<file path="src/rtl/upcounter_ctrl_pkg.sv">
// ---------------------------------------------------------------------------
// upcounter_ctrl_pkg
// Shared definitions for the up-counter sequencing controller:
//   - state_e     : controller state encoding (IDLE/RUN/HOLD)
//   - DEF_WIDTH   : default counter/limit width
//   - DEF_PW      : default completed-period tally width
//   - presc_w()   : prescaler register width for a given PRESCALE value
// ---------------------------------------------------------------------------
package upcounter_ctrl_pkg;

    localparam int DEF_WIDTH = 4;
    localparam int DEF_PW    = 8;

    typedef enum logic [1:0] {
        IDLE = 2'd0,
        RUN  = 2'd1,
        HOLD = 2'd2
    } state_e;

    // A prescaler of 1 still needs a one-bit register so the compare logic
    // stays uniform; it simply never leaves zero.
    function automatic int presc_w(input int prescale);
        return (prescale > 1) ? $clog2(prescale) : 1;
    endfunction

endpackage

</file>
<file path="src/rtl/upcounter_ctrl_if.sv">
// ---------------------------------------------------------------------------
// upcounter_ctrl_if
// Control/status bundle between the sequencing logic (master) and the
// up-counter controller (slave).
//   start    : begin a run (honoured only when idle)
//   pause    : level, freezes counter and prescaler while high
//   abort    : terminate run immediately
//   periodic : sampled with start, 1 = auto-reload, 0 = one-shot
//   limit    : terminal count, sampled with start
//   count    : current counter value
//   busy     : controller is running or paused
//   done     : one-clock pulse per completed period
//   periods  : completed periods since last start (wraps)
// ---------------------------------------------------------------------------
interface upcounter_ctrl_if
    import upcounter_ctrl_pkg::*;
#(
    parameter int WIDTH = DEF_WIDTH,
    parameter int PW    = DEF_PW
) ();

    logic             start;
    logic             pause;
    logic             abort;
    logic             periodic;
    logic [WIDTH-1:0] limit;
    logic [WIDTH-1:0] count;
    logic             busy;
    logic             done;
    logic [PW-1:0]    periods;

    modport master (
        output start, pause, abort, periodic, limit,
        input  count, busy, done, periods
    );

    modport slave (
        input  start, pause, abort, periodic, limit,
        output count, busy, done, periods
    );

endinterface

</file>
<file path="src/rtl/upcounter_core.sv">
// ---------------------------------------------------------------------------
// upcounter_core
// Plain WIDTH-bit up-counter datapath.
//   clk_i   : rising-edge clock
//   rst_i   : asynchronous active-high reset (count -> 0)
//   clear_i : synchronous clear, has priority over en_i
//   en_i    : increment by one
//   count_o : current count
// ---------------------------------------------------------------------------
module upcounter_core #(
    parameter int WIDTH = 4
) (
    input  logic             clk_i,
    input  logic             rst_i,
    input  logic             clear_i,
    input  logic             en_i,
    output logic [WIDTH-1:0] count_o
);

    logic [WIDTH-1:0] count_q;

    always_ff @(posedge clk_i or posedge rst_i) begin
        if (rst_i) begin
            count_q <= '0;
        end else if (clear_i) begin
            count_q <= '0;
        end else if (en_i) begin
            count_q <= count_q + WIDTH'(1);
        end
    end

    assign count_o = count_q;

endmodule

</file>
<file path="src/rtl/upcounter_ctrl.sv">
// ---------------------------------------------------------------------------
// upcounter_ctrl
// Sequencing controller for a WIDTH-bit up-counter: latches a terminal
// limit, advances the counter once every PRESCALE clocks, supports one-shot
// or periodic operation, pause and abort, and reports busy, a one-cycle done
// pulse and a completed-period tally.
//   clock : rising-edge clock
//   reset : asynchronous active-high reset
//   bus   : upcounter_ctrl_if.slave (start/pause/abort/periodic/limit in,
//           count/busy/done/periods out)
// Edge priority: abort > pause > start > tick.
// ---------------------------------------------------------------------------
module upcounter_ctrl
    import upcounter_ctrl_pkg::*;
#(
    parameter int WIDTH    = DEF_WIDTH,
    parameter int PRESCALE = 1,
    parameter int PW       = DEF_PW
) (
    input  logic             clock,
    input  logic             reset,
    upcounter_ctrl_if.slave  bus
);

    localparam int               PSW        = presc_w(PRESCALE);
    localparam logic [PSW-1:0]   PRESC_LAST = PSW'(PRESCALE - 1);

    state_e           state_q, state_d;
    logic [PSW-1:0]   presc_q, presc_d;
    logic [WIDTH-1:0] limit_q, limit_d;
    logic             periodic_q, periodic_d;
    logic             done_q, done_d;
    logic             busy_q;
    logic [PW-1:0]    periods_q, periods_d;

    logic             cnt_clear;
    logic             cnt_inc;
    logic [WIDTH-1:0] count;

    upcounter_core #(
        .WIDTH (WIDTH)
    ) u_core (
        .clk_i   (clock),
        .rst_i   (reset),
        .clear_i (cnt_clear),
        .en_i    (cnt_inc),
        .count_o (count)
    );

    always_ff @(posedge clock or posedge reset) begin
        if (reset) begin
            state_q    <= IDLE;
            presc_q    <= '0;
            limit_q    <= '0;
            periodic_q <= 1'b0;
            done_q     <= 1'b0;
            busy_q     <= 1'b0;
            periods_q  <= '0;
        end else begin
            state_q    <= state_d;
            presc_q    <= presc_d;
            limit_q    <= limit_d;
            periodic_q <= periodic_d;
            done_q     <= done_d;
            busy_q     <= (state_d != IDLE);
            periods_q  <= periods_d;
        end
    end

    always_comb begin
        state_d    = state_q;
        presc_d    = presc_q;
        limit_d    = limit_q;
        periodic_d = periodic_q;
        done_d     = 1'b0;
        periods_d  = periods_q;
        cnt_clear  = 1'b0;
        cnt_inc    = 1'b0;

        if (bus.abort) begin
            state_d   = IDLE;
            presc_d   = '0;
            cnt_clear = 1'b1;
        end else begin
            case (state_q)
                IDLE: begin
                    if (bus.start) begin
                        limit_d    = bus.limit;
                        periodic_d = bus.periodic;
                        presc_d    = '0;
                        periods_d  = '0;
                        cnt_clear  = 1'b1;
                        state_d    = RUN;
                    end
                end
                RUN, HOLD: begin
                    if (bus.pause) begin
                        state_d = HOLD;
                    end else begin
                        // The edge that releases a pause already advances the
                        // prescaler, so a pause costs exactly as many clocks
                        // as it was held high.
                        state_d = RUN;
                        if (presc_q == PRESC_LAST) begin
                            presc_d = '0;
                            if (count == limit_q) begin
                                done_d    = 1'b1;
                                periods_d = periods_q + PW'(1);
                                if (periodic_q) begin
                                    cnt_clear = 1'b1;
                                end else begin
                                    state_d = IDLE;
                                end
                            end else begin
                                cnt_inc = 1'b1;
                            end
                        end else begin
                            presc_d = presc_q + PSW'(1);
                        end
                    end
                end
                default: begin
                    state_d = IDLE;
                end
            endcase
        end
    end

    assign bus.count   = count;
    assign bus.busy    = busy_q;
    assign bus.done    = done_q;
    assign bus.periods = periods_q;

endmodule

</file>
<file path="src/flat_wrapper.sv">
// flat-port wrapper written by rule: the top's interface ports become plain ports
module upcounter_ctrl_flat import upcounter_ctrl_pkg::*;
#(
    parameter int WIDTH    = DEF_WIDTH,
    parameter int PRESCALE = 1,
    parameter int PW       = DEF_PW
)
  (clock, reset, bus_start, bus_pause, bus_abort, bus_periodic, bus_limit, bus_count, bus_busy, bus_done, bus_periods);
  upcounter_ctrl_if #(.WIDTH(WIDTH), .PW(PW)) bus_i ();
  input  logic clock;
  input  logic reset;
  input wire logic [$bits(bus_i.start)-1:0] bus_start;
  input wire logic [$bits(bus_i.pause)-1:0] bus_pause;
  input wire logic [$bits(bus_i.abort)-1:0] bus_abort;
  input wire logic [$bits(bus_i.periodic)-1:0] bus_periodic;
  input wire logic [$bits(bus_i.limit)-1:0] bus_limit;
  output wire logic [$bits(bus_i.count)-1:0] bus_count;
  output wire logic [$bits(bus_i.busy)-1:0] bus_busy;
  output wire logic [$bits(bus_i.done)-1:0] bus_done;
  output wire logic [$bits(bus_i.periods)-1:0] bus_periods;
  assign bus_i.start = bus_start;
  assign bus_i.pause = bus_pause;
  assign bus_i.abort = bus_abort;
  assign bus_i.periodic = bus_periodic;
  assign bus_i.limit = bus_limit;
  assign bus_count = bus_i.count;
  assign bus_busy = bus_i.busy;
  assign bus_done = bus_i.done;
  assign bus_periods = bus_i.periods;
  upcounter_ctrl #(.WIDTH(WIDTH), .PRESCALE(PRESCALE), .PW(PW)) u_core (.clock(clock), .reset(reset), .bus(bus_i));
endmodule
</file>
<file path="config.mk">
export PLATFORM = asap7
export DESIGN_NAME = upcounter_ctrl_flat
export DESIGN_NICKNAME = d
export VERILOG_FILES = /design/src/rtl/upcounter_ctrl_pkg.sv /design/src/rtl/upcounter_ctrl_if.sv /design/src/rtl/upcounter_core.sv /design/src/rtl/upcounter_ctrl.sv /design/src/flat_wrapper.sv
export SDC_FILE = /design/constraint.sdc
export NUM_CORES = 1
export LEC_CHECK = 0
export BUFFER_PORTS_ARGS = -buffer_cell BUFx2_ASAP7_75t_R
export CAP_MARGIN = 20
export CORE_MARGIN = 0.5
export CORE_UTILIZATION = 58
export CORNER = TC
export CTS_BUF_LIST = BUFx8_ASAP7_75t_R
export CTS_CLUSTER_SIZE = 24
export DETAILED_ROUTE_END_ITERATION = 8
export GPL_TIMING_DRIVEN = 1
export PLACE_DENSITY = 0.86
export SYNTH_ARGS = -nofsm -noshare
export SYNTH_HDL_FRONTEND = slang
export SYNTH_SLANG_ARGS = --single-unit
</file>
<file path="constraint.sdc">
# times in ps, capacitances in fF
create_clock -name clock -period 300 [get_ports clock]
set_input_delay 15 -clock clock [delete_from_list [all_inputs] [get_ports clock]]
set_output_delay 15 -clock clock [all_outputs]
set_load 0.5 [all_outputs]
</file>
**After elaboration in Yosys (flattened, before gate mapping)**

Index checks and enable logic that the tools add are counted.

- Add/sub/neg operators: 3
- Equal/unequal tests: 9
- Mux-type cells: 36
- Bitwise operators: 1
- Reduce and logical (&&, ||, !) cells: 9

Operator list:

| cell | number |
|---|---|
| $mux W8 | 4 |
| $mux W1 | 21 |
| $pmux W8 S2 | 1 |
| $mux W2 | 5 |
| $add A8 B1 Y8 const B | 1 |
| $mux W4 | 2 |
| $ne A2 B2 Y1 const B | 3 |
| $ne A3 B3 Y1 const B | 2 |
| $reduce_and A3 Y1 | 2 |
| $reduce_and A6 Y1 | 1 |
| $reduce_bool A2 Y1 | 3 |
| $add A4 B1 Y4 const B | 1 |
| $eq A4 B4 Y1 | 1 |
| $pmux W1 S2 | 2 |
| $pmux W2 S2 | 1 |
| $reduce_bool A3 Y1 | 1 |
| $eq A2 B1 Y1 const B | 1 |
| $eq A2 B2 Y1 const B | 1 |
| $logic_not A2 Y1 | 1 |
| $ne A2 B1 Y1 const B | 1 |
| $reduce_or A2 Y1 | 1 |
| $add A1 B1 Y1 const B | 1 |
| $not A1 Y1 | 1 |

- Flip-flop bits (word level): 22
- Input port bits: 10
- Output and inout port bits: 14
- Logic and storage cells: 66

**Depth between registers and ports, before layout**

Gate-level depths: netlist (run 1).

- Word-level depth: 8
- Depth in mapped cells: 6
- Depth with buffers taken out: 5

**By module**

A second synthesis (run 1) with hierarchy kept.

- Cell total of the unflattened synthesis: 118
- Area, all modules: 17.015 sq um

By module, submodules not included:

| module | instances | cells an instance | area each (sq um) | sequential area each (sq um) |
|---|---|---|---|---|
| upcounter_ctrl | 1 | 95 | 13.705 | 6.444 |
| upcounter_core | 1 | 23 | 3.310 | 1.516 |

**Worst setup path before layout (run 1)**

No wires, ideal clock.

- Path type: register to register
- Start: register u_core.state_q[1]
- End: register u_core.u_core.count_q[3], in the netlist u_core.u_core.count_o[3]
- Library setup time: 18.6 ps
- Arrival time: 251.7 ps
- Data required time: 281.4 ps
- Slack: 29.7 ps
- Stages on the path, launching flop included: 6
- Buffers on the path: 0
- Clock period less this slack: 270.3 ps
- Path through: DFFASRHQNx1 -> XNOR2x1 -> OR2x6 -> OR5x1 -> XNOR2x1 -> AND2x4

- Longest elaborated chain between the ends: 5
- Elaborated cells on any way between the ends: 10
- Classes of those cells: 2 x eq/ne; 5 x mux; 3 x reduce/logical

Ends and longest elaborated chain:

| element | line | text |
|---|---|---|
| start: declaration | upcounter_ctrl.sv:28 | `state_e state_q, state_d;` |
| start signal: assignment | upcounter_ctrl.sv:60 | `state_q <= state_d;` |
| $eq A2 B1 Y1 or $eq A2 B2 Y1 (tied branches) | upcounter_ctrl.sv:85 | `case (state_q)` |
| $reduce_or A2 Y1 | upcounter_ctrl.sv:85 |  |
| $pmux W1 S2 or $mux W1 (tied branches) | upcounter_ctrl.sv:85 |  |
| $mux W1 | upcounter_ctrl.sv:80 | `if (bus.abort) begin` |
| $mux W4 or $reduce_bool A2 Y1 (tied branches) | n/a |  |
| end signal: assignment | upcounter_core.sv:28 | `count_q <= count_q + WIDTH'(1);` |
| end: declaration | upcounter_core.sv:20 | `logic [WIDTH-1:0] count_q;` |

Parallel ways exist; a longest one is shown, timed or not.
A chain may end at the register's enable or synchronous reset.

**Worst setup path after layout (run 1)**

- Start: register u_core.u_core.count_q[1], in the netlist u_core.u_core.count_o[1]
- End: register u_core.u_core.count_q[3], in the netlist u_core.u_core.count_o[3]

- Longest elaborated chain between the ends: 7
- Elaborated cells on any way between the ends: 15
- Classes of those cells: 1 x add/sub; 1 x eq/ne; 12 x mux; 1 x reduce/logical

Ends and longest elaborated chain:

| element | line | text |
|---|---|---|
| $eq A4 B4 Y1 | upcounter_ctrl.sv:106 | `if (count == limit_q) begin` |
| $mux W1 | upcounter_ctrl.sv:106 |  |
| $mux W1 | upcounter_ctrl.sv:104 | `if (presc_q == PRESC_LAST) begin` |
| $mux W1 | upcounter_ctrl.sv:97 | `if (bus.pause) begin` |
| $pmux W1 S2 or $mux W1 (tied branches) | upcounter_ctrl.sv:85 |  |
| $mux W1 | upcounter_ctrl.sv:80 |  |
| $mux W4 or $reduce_bool A2 Y1 (tied branches) | n/a |  |

Parallel ways exist; a longest one is shown, timed or not. The select of a mux whose other input is x is not followed.

==> metrics.md, run 1 <==
| Metric | Value |
|---|---|
| Ports | 24 |
| # diodes | 0 |
| Share of cells above drive strength 1 | 0.343 |
| Fin crit period | 277 ps |
| First-pass GRT wire length | 532 µm |
| Static Leak | ~16 nW |
| VDD IR max | 5850 µV |
| Final hold violations | 0 |
| Largest family of logic cells by synthesized area | simple AND/OR/NAND/NOR gates |
| Critical Path Source Type | flip-flop |
| Unrepaired setup endpoints after global routing | no |
| Drt wl/cell | about 1.4 µm |
| Antenna-violating nets left | 0 |
| Clock sink total | 21 |
| Initial core utilization | 0.606 |
| Synth warn | 1 |
| Overall Power | 0.174 mW |
| Gr usage total | 0.0989 |
| Crit path max fanout | 13 |
| Max-Cap Viols | 0 |
| Max Slew Vio Count | 0 |
| Slew headroom | 0.440 |
| Skew final | 1.80 ps |
| Placed insts | 209 |
| Crit-path cells | XNOR2x2 -> AND4x2 -> OR5x1 -> XNOR2x1 -> AND2x4 |
| GR Overflow Total | 0 |
| Worst EP required | approximately 330 ps |
| Largest stage delay, worst path | 74 ps |
| Core region area | 29.7 µm² |
| Drt pass-1 iters | 3 |
| Die Width | 6.57 µm |
| Cell count after synthesis | 127 |
| Worst path arrival time | 305 ps |
| Pint | about 0.12 mW |
| Run status | finished clean |
| CP max stage cell | DFFASRHQNx1 |
| Comb power frac | 0.248 |
| Simple-gate share of the synthesized area | 0.230 |
| Largest net degree at the start of global routing | 22 |
| Adder-cell share of the synthesized area | 0 |
| Port-buffer cells | 23 |
| Top-count cell post-synth | INVx1 |
| Hpwl dp | approximately 240 µm |
| Min Hold Slack | roughly 0.24 ps |
| Slew @ Worst Pin | 179 ps |
| Xor and xnor area share after synthesis | 0.0647 |
| Vias in the first global route | between 1000 and 1500 |
| Cell Pwr Density | 7730 mW/mm² |
| Post-synthesis sequential area ratio | 0.442 |
| Placer Congestion | 0.493 |
| Via Count | 1301 |
| Worst-Skew Late Latency | ~45 ps |
| H-tree Lvls | 1 |
| Synth cell types | 29 |
| Ys flop type | DFFASRHQNx1 |
| Switching part of the total | 0.313 |
| Area contributors post-synth | DFFASRHQNx1 (44%), NAND2x1 (6.3%), OA21x2 (6.2%) |
| Post-synthesis compound-gate area fraction | 0.191 |
| CP bufs+invs | 0 |
| Mapped Area | 18.0 µm² |
| Fin Setup TNS | 0 ps |
| CTS tree | built |
| Post-synth top cells | INVx1 (22), DFFASRHQNx1 (21), NAND2x1 (13), OA21x2 (11), AND3x1 (9) |
| CTS clock-pin slew for the worst setup and hold paths | 15 ps |
| Fmax | 3.61 GHz |
| Clk Tree Root Cell | BUFx8 |
| Final Cycle Share | 0.923 |
| NumNets Final | 189 |
| CP top delay family | simple AND/OR/NAND/NOR gates |
| Core Util, Final | 0.758 |
| DRT iter0 DRCs | 28 |
| Non-Filler Instances | around 220 |
| Final setup violation count | 0 |
| Die area | ~43 µm² |
| Synth Register Bits | 21 |
| Synth Area per Inst | between 0.1 and 0.15 µm² |
| Synth top area share | 0.442 |
| Synth-to-Final Area Change | 25.1% |
| Critical Path Sink Type | flip-flop |
| Via density | 5.97 |
| Ys async rst share | 1.00 |
| Leading area contributor after synthesis | DFFASRHQNx1 |
| Clock buffer depth | 2 |
| Clock share of power | 0.345 |
| Num CTS Buffers | 3 |
| DRC errors left | 0 |
| Die Y | 6.57 µm |
| WL final | 313 µm |
| P_sw | about 0.055 mW |
| Sequential Power Share | 0.407 |
| Tightest Hold Check Type | input pin to flip-flop |
| Site Rows | 20 |
| Crit path kind | flip-flop to flip-flop |
## worst reg2reg max path, delay by kind of cell (launching register included)
family                    cells  stage delay [ps]
xor gates and xnor gates      2               63
DFF                           1               73
and+or+nand+nor               3              124
## placed cells by master, fill, tap and decap left out, drive strengths merged, types with 5 or more instances in the layout
cell type	count
BUF	33
AND2	5
XNOR2	7
NAND2	13
OA21	11
TIEHI	21
AO21	5
AND3	9
OAI21	5
INV	23
DFFASRHQN	21
## cells by family (layout without fill, tap and decap cells)
family / Yosys count / after routing
flip-flops: 21 / 21
AND/OR/NAND/NOR: 43 / 43
AO/OA/AOI/OAI: 30 / 30
XOR/XNOR: 7 / 7
buffers and inverters: 25 / 56
other: 1 / 21
## power by group through the flow
stage                     clock, mW  combinational (mW)  sequential, mW
after global placement            0              0.0410          0.0720
after detailed placement          0              0.0419          0.0723
final                        0.0601              0.0433          0.0709
after floorplan                   0              0.0341          0.0715
after global routing         0.0626              0.0454          0.0715
after CTS                    0.0604              0.0432          0.0710
## final timing paths
path                                           from                        to  slack [ps]  cells after the start
setup / recovery           u_core.u_core.count_o[1]  u_core.u_core.count_o[3]          23                      5
hold / removal                            bus_pause         u_core.state_q[1]         0.2                      2
setup reg to reg           u_core.u_core.count_o[1]  u_core.u_core.count_o[3]          23                      5
hold reg to reg               u_core.bus.periods[7]     u_core.bus.periods[7]          74                      2
max in group asynchronous                     reset     u_core.bus.periods[6]         256                      2
min in group asynchronous                     reset           u_core.bus.busy          12                      2
## what timing repair did
item | CTS | global route
resized for setup | 0 | 0
setup buffers | 0 | 0
endpoints found under the setup margin | 0 | 0
hold buffers | 5 | 0
endpoints found under the hold margin | 5 | 0
## state kept, by name, summed over array words and instances (netlist names)
signal	count
u_core.limit_q	4
u_core.bus.done	1
u_core.state_q	2
u_core.periodic_q	1
u_core.u_core.count_o	4
u_core.bus.periods	8
u_core.bus.busy	1
## area by class of cell
type / count / area [µm²]
Multi-Input combinational cell: 80 / 8.75
Timing Repair Buffer: 30 / 2.22
Clock buffer: 3 / 0.525
Clock inverter: 1 / 0.0437
Inverter: 22 / 0.962
Tie cell: 21 / 0.919
Sequential cell: 21 / 7.96
Tap cell: 40 / 1.17
Fill cell: 153 / 7.20
## metrics by stage
step / setup slack [ps] / instance area [µm²]
after floorplan: 29.7 / 18.9
after global placement: 32.1 / 21.6
after detailed placement: 26.5 / 21.6
after CTS: 25.6 / 22.5
after global routing: 19.5 / 22.5
final: 23.0 / 22.5
## metal layers
metal	GRT usage	up-vias	wire (µm)
M2	0.192	699	98
M3	0.230	84	174
M7	0	-	0
M6	0	0	0
M5	0.0347	0	10
M4	0.0228	19	30
M1	-	499	-
No activity file was read; power rests on OpenSTA's default activity.
==> run 2, diff against run 1 <==
CELL_PAD_IN_SITES_DETAIL_PLACEMENT = 1   (was default)
CELL_PAD_IN_SITES_GLOBAL_PLACEMENT = 1   (was default)
CORE_UTILIZATION = 46   (was 58)
PLACE_DENSITY = default   (was 0.86)
PLACE_DENSITY_LB_ADDON = 0.15   (was default)
RECOVER_POWER = 100   (was default)
==> run 2 against run 1 <==
Compared with the run above: worst setup slack better by 0.77 ps; critical path depth stayed put; cell count is 3.7% higher; power is 0.29% higher.
==> metrics.md, run 2 (synthesized netlist as in run 1, its figures left out) <==
| Metric | Value |
|---|---|
| Run status | finished clean |
| H-tree Lvls | 1 (unchanged) |
| CTS clock-pin slew for the worst setup and hold paths | 15 ps (about the same) |
| Clock sink total | 21 (unchanged) |
| Crit path max fanout | 11 (-2) |
| Clk Tree Root Cell | BUFx8 |
| Final Cycle Share | 0.921 (-0.00258) |
| Clock buffer depth | 2 (unchanged) |
| Tightest Hold Check Type | input pin to flip-flop |
| Core region area | 38.6 µm² (+30%) |
| CP top delay family | compound AO/OA/AOI/OAI gates |
| CP bufs+invs | 1 (+1) |
| # diodes | 0 (unchanged) |
| Fmax | 3.62 GHz (+0.28%) |
| Worst EP required | 328 ps (about the same) |
| Max reg flops | 8 (unchanged) |
| Fillers | 305 (+99%) |
| Drt wl/cell | 1.44 µm (+0.47%) |
| Post-route cell area | 22.8 µm² (+1.3%) |
| GR Overflow Total | 0 (unchanged) |
| Post-CTS setup buffers | 0 (unchanged) |
| Post-CTS Resized | 0 (unchanged) |
| Skew final | 1.78 ps (-0.0254 ps) |
| WL final | 326 µm (+4.2%) |
| Worst-Skew Late Latency | 45 ps (about the same) |
| Die Y | 7.26 µm (+10%) |
| Via density | 5.79 (-2.9%) |
| Final setup violation count | 0 (unchanged) |
| Drt pass-1 iters | 3 (unchanged) |
| Ports | 24 (unchanged) |
| Slack of the worst reg-to-reg path | 24 ps (about the same) |
| Largest stage delay, worst path | 79 ps (+6 ps) |
| Initial core utilization | 0.467 (-0.139) |
| Final hold violations | 0 (unchanged) |
| Synth-to-Final Area Change | 26.7% |
| Fin Setup TNS | 0 ps (unchanged) |
| Vias in the first global route | 1337 (+2.9%) |
| Gr usage total | 0.0870 (-0.0119) |
| Port-buffer cells | 23 (unchanged) |
| Critical Path Source Type | flip-flop |
| Most frequent cells in the layout | BUFx2 (32), INVx1 (23), DFFASRHQNx1 (21), TIEHIx1 (21), NAND2x1 (13) |
| CP max stage cell | DFFASRHQNx1 |
| Max-Cap Viols | 0 (unchanged) |
| Min Hold Slack | 9.50 ps (+9.26 ps) |
| Max Slew Vio Count | 0 (unchanged) |
| Crit-path cells | INVx1 -> NOR2x1 -> AO32x1 -> NAND2x1 -> OA211x2 |
| Placer Congestion | 0.495 (+0.45%) |
| Static Leak | 16.5 nW (+0.62%) |
| Die area | 52.7 µm² (+22%) |
| Slew @ Worst Pin | 178 ps (-1.46 ps) |
| Hpwl dp | 257 µm (+5.4%) |
| Num CTS Buffers | 3 (unchanged) |
| Crit path kind | flip-flop to flip-flop |
| Antenna-violating nets left | 0 (unchanged) |
| Worst path arrival time | 304 ps (about the same) |
| NumNets Final | 191 (+1.1%) |
| Site Rows | 23 (+15%) |
| Post-DP Area | 21.9 µm² (+1.2%) |
| Cts hold-fix bufs | 6 (+1) |
| First-pass GRT wire length | 555 µm (+4.3%) |
| Critical Path Sink Type | flip-flop |
| CTS tree | built |
| Most common cell after layout, fill and taps aside | BUFx2 |
| Slew headroom | 0.445 (+0.00455) |
| Core Util, Final | 0.592 (-0.166) |
| VDD IR max | 2740 µV (-53%) |
| Share of cells above drive strength 1 | 0.350 (+0.00730) |
| Unrepaired setup endpoints after global routing | no |
| DRT iter0 DRCs | 10 (-64%) |
| Largest net degree at the start of global routing | 22 (unchanged) |
| Fin crit period | 276 ps (-0.774 ps) |
| Die Width | 7.26 µm (+10%) |
| Via Count | 1309 (+0.61%) |
| Cell Pwr Density | 7660 mW/mm² (-0.99%) |
| DRC errors left | 0 (unchanged) |
==> run 2: routing by layer <==
layer	GRT usage	wire length (µm)
M7	0	0
M6	0	0
M5	0.0340	13
M4	0.0222	15
M3	0.190	177
M2	0.178	120
==> run 2: through the flow <==
stage	total power [mW]	worst slack (ps)	std cells
finish	0.175	23.7	226
floorplan	0.106	29.7	147
global placement	0.113	31.2	216
global route	0.181	14.1	226
CTS	0.176	24.4	226
detailed placement	0.114	24.7	216
==> run 2: where the power goes <==
group / internal, mW / total [mW] / switching (mW)
logic: 0.0215 / 0.0429 / 0.0214
registers: 0.0634 / 0.0710 / 0.00754
clock network: 0.0347 / 0.0609 / 0.0262
==> run 2: cell type report <==
| class | instances | area (µm²) | area share |
|---|---|---|---|
| Clock buffer | 3 | 0.525 | 0.0230 |
| Clock inverter | 1 | 0.0437 | 0.00192 |
| Inverter | 22 | 0.962 | 0.0421 |
| Multi-Input combinational cell | 80 | 8.75 | 0.383 |
| Sequential cell | 21 | 7.96 | 0.349 |
| Tap cell | 46 | 1.34 | 0.0587 |
| Tie cell | 21 | 0.919 | 0.0402 |
| Timing Repair Buffer | 32 | 2.33 | 0.102 |
==> run 2: worst paths after layout <==
path	from	end	cells after the start
worst max-delay path	u_core.state_q[0]	u_core.bus.periods[6]	5
worst min-delay path	bus_limit[3]	u_core.limit_q[3]	3
worst max register to register	u_core.state_q[0]	u_core.bus.periods[6]	5
worst min register to register	u_core.bus.periods[7]	u_core.bus.periods[7]	2
max in group asynchronous	reset	u_core.u_core.count_o[1]	2
min in group asynchronous	reset	u_core.bus.periods[5]	2
==> run 2: worst reg2reg max path, delay by kind of cell, from the launching register on <==
kind                   cells  stage delay (ps)
DFF                        1               79
AOI/OAI and AO/OA          2               94
and+or+nand+nor            2               50
buffers and inverters      1               35
==> run 3, diff against run 2 <==
REMOVE_ABC_BUFFERS = 1   (was default)
SETUP_SLACK_MARGIN = 2.0   (was default)
SYNTH_HIERARCHICAL = 1   (was default)
SYNTH_MINIMUM_KEEP_SIZE = 0   (was default)
==> run 3 against run 2 <==
Compared with the run above: flip-flop and latch count unchanged; non-clock buffer count increased by 6; clock skew increased by 0.099 ps; critical path type unchanged.
==> metrics.md, run 3 <==
| Metric | Value |
|---|---|
| Run status | finished clean |
| P_sw | 0.0578 mW (+4.8%) |
| Sequential Power Share | 0.412 (+0.006) |
| H-tree Lvls | 1 (unchanged) |
| Synth top area share | 0.468 (+0.0261) |
| DRT iter0 DRCs | 22 (+12) |
| Drt pass-1 iters | 2 (-1) |
| Ports | 24 (unchanged) |
| Cell count after synthesis | 118 (-7.1%) |
| VDD IR max | 2260 µV (-17%) |
| Unrepaired setup endpoints after global routing | no |
| Slew headroom | 0.538 (+0.0935) |
| Ys async rst share | 1.00 (unchanged) |
| Worst EP required | 341 ps (+13 ps) |
| Mapped Area | 17.0 µm² (-5.6%) |
| Area contributors post-synth | DFFASRHQNx1 (47%), NAND2x1 (6.2%), XNOR2x1 (5.1%) |
| Cell Pwr Density | 8340 mW/mm² (+8.9%) |
| M3 Routed Length | 177 µm (unchanged) |
| Clock sink total | 21 (unchanged) |
| Fin crit period | 285 ps (+8.57 ps) |
| Switching part of the total | 0.311 (-0.00421) |
| Critical Path Sink Type | flip-flop |
| Multi-input logic area | 7.81 µm² (-11%) |
| CP top delay family | simple AND/OR/NAND/NOR gates |
| # diodes | 0 (unchanged) |
| Largest net degree at the start of global routing | 18 (-18%) |
| Worst-Skew Late Latency | 45 ps (about the same) |
| Clk Tree Root Cell | BUFx8 |
| Clock share of power | 0.323 (-0.025) |
| Synth Area per Inst | 0.144 µm² (+1.6%) |
| Post-synth top cells | DFFASRHQNx1 (21), INVx1 (17), NAND2x1 (12), AO21x1 (8), OR3x1 (7) |
| Max Slew Vio Count | 0 (unchanged) |
| Synth-to-Final Area Change | 30.9% |
| Via Count | 1246 (-4.8%) |
| Via density | 5.61 (-3.1%) |
| Drt wl/cell | 1.47 µm (+2.1%) |
| Crit-path cells | INVx1 -> XNOR2x1 -> OR4x1 -> OR4x1 -> NAND3x1 -> BUFx2 -> NOR2x1 |
| Hpwl dp | 261 µm (+1.8%) |
| Min Hold Slack | 5.67 ps (-3.83 ps) |
| Final hold violations | 0 (unchanged) |
| WL final | 327 µm (+0.31%) |
| Most frequent cells in the layout | BUFx2 (35), INVx1 (22), DFFASRHQNx1 (21), TIEHIx1 (21), NAND2x1 (12) |
| Share of cells above drive strength 1 | 0.326 (-0.0242) |
| Die Width | 7.08 µm (-2.5%) |
| Fin Setup TNS | 0 ps (unchanged) |
| CP bufs+invs | 2 (+1) |
| Core Util, Final | 0.626 (+0.0337) |
| CP max stage cell | DFFASRHQNx1 |
| Final Cycle Share | 0.949 (+0.0286) |
| Static Leak | 15.7 nW (-5.4%) |
| Placer Congestion | 0.484 (-2.2%) |
| CTS clock-pin slew for the worst setup and hold paths | 16 ps (about the same) |
| CTS tree | built |
| Most common cell after layout, fill and taps aside | BUFx2 |
| Die Y | 7.08 µm (-2.5%) |
| Overall Power | 0.186 mW (+6.3%) |
| Fmax | 3.51 GHz (-3.0%) |
| Synth cell types | 27 (-6.9%) |
| Site Rows | 22 (-4.3%) |
| Synth warn | 34 (+33) |
| Placed insts | 210 (-2.8%) |
| Crit path kind | flip-flop to flip-flop |
| Max reg flops | 8 (unchanged) |
| Leading area contributor after synthesis | DFFASRHQNx1 |
| Clock buffer depth | 2 (unchanged) |
| Fillers | 291 (-4.6%) |
| Die area | 50.1 µm² (-4.8%) |
| Skew final | 1.88 ps (+0.0987 ps) |
| M2 WL | 118 µm (-1.7%) |
| Crit-path most repeated cell | OR4x1 |
| DRC errors left | 0 (unchanged) |
| Port-buffer cells | 23 (unchanged) |
| Crit path max fanout | 4 (-7) |
| NumNets Final | 189 (-1.0%) |
| Non-Filler Instances | 222 (-1.8%) |
| Comb power frac | 0.264 (+0.018) |
| Post-synthesis sequential area ratio | 0.468 (+0.0261) |
| Pint | 0.128 mW (+6.9%) |
| Vias in the first global route | 1200 (-10%) |
| Max-Cap Viols | 0 (unchanged) |
| First-pass GRT wire length | 531 µm (-4.3%) |
| Gr usage total | 0.0867 (-0.000269) |
| Synth Register Bits | 21 (unchanged) |
| Highest Signal Layer | M5 |
| Critical Path Source Type | flip-flop |
| Antenna-violating nets left | 0 (unchanged) |
| Num CTS Buffers | 3 (unchanged) |
| Final setup violation count | 0 (unchanged) |
| Core region area | 35.6 µm² (-7.7%) |
| Worst path arrival time | 325 ps (+22 ps) |
| Ys flop type | DFFASRHQNx1 |
| Slew @ Worst Pin | 148 ps (-29.9 ps) |
| Tightest Hold Check Type | input pin to flip-flop |
| Reg area | 7.96 µm² (unchanged) |
| Top-count cell post-synth | DFFASRHQNx1 |
| Largest stage delay, worst path | 63 ps (-16 ps) |
| DR WL M4 | 22 µm (+47%) |
| GR Overflow Total | 0 (unchanged) |
| Initial core utilization | 0.478 (+0.0106) |
## run 3: power groups by stage
| stage | combinational, mW | sequential [mW] | clock (mW) |
|---|---|---|---|
| after floorplan | 0.0356 | 0.0768 | 0 |
| after global placement | 0.0468 | 0.0779 | 0 |
| after detailed placement | 0.0481 | 0.0782 | 0 |
| after CTS | 0.0500 | 0.0768 | 0.0605 |
| after global routing | 0.0515 | 0.0774 | 0.0629 |
| final | 0.0491 | 0.0766 | 0.0601 |
## run 3: worst paths after layout
path	startpoint	cells past startpoint	slack, ps	to
hold / removal	bus_abort	3	6	u_core/state_q[0]
max in group asynchronous	reset	3	250	u_core/bus.periods[3]
setup / recovery	u_core/u_core/count_o[2]	7	15	u_core/u_core/count_o[0]
setup reg to reg	u_core/u_core/count_o[2]	7	15	u_core/u_core/count_o[0]
min in group asynchronous	reset	4	7	u_core/u_core/count_o[0]
hold reg to reg	u_core/bus.periods[7]	2	71	u_core/bus.periods[7]
## run 3: area by class of cell
| cell class | instances | area share |
|---|---|---|
| clock buffer | 3 | 0.0236 |
| clock inverter | 1 | 0.00196 |
| inverter | 21 | 0.0412 |
| multi-input combinational | 73 | 0.351 |
| sequential | 21 | 0.357 |
| tap | 44 | 0.0576 |
| tie | 21 | 0.0412 |
| timing repair buffer | 38 | 0.126 |
## run 3: stage by stage
stage	area, µm²	setup WS [ps]
final	22.3	15.2
after global routing	22.3	7.41
after CTS	22.5	21.2
after detailed placement	21.3	19.8
after global placement	21.3	26.9
after floorplan	17.8	3.96
## run 3: what timing repair did
| item | in CTS | in global routing |
|---|---|---|
| setup buffers | 0 | 0 |
| gates resized for setup | 0 | 0 |
| hold endpoints to repair | 10 | 0 |
| hold buffers | 8 | 0 |
## run 3: layer usage
metal | vias up | GRT usage
M7 | - | 0
M6 | 0 | 0
M5 | 0 | 0.0269
M4 | 16 | 0.0236
M3 | 62 | 0.191
M2 | 686 | 0.179
M1 | 482 | -
## run 3: logic make-up after synthesis
group                     share of synthesized area
other                                       0.00514
buffers and inverters                        0.0626
and+or+nand+nor                               0.256
xor gates and xnor gates                     0.0703
AOI/OAI and AO/OA                             0.138
DFF                                           0.468
## run 3: worst register-to-register path, stage delays in order, from the launching register on
cell         delay [ps]
DFFASRHQNx1          63
INVx1                22
XNOR2x1              25
OR4x1                50
OR4x1                50
NAND3x1              27
BUFx2                30
NOR2x1               14
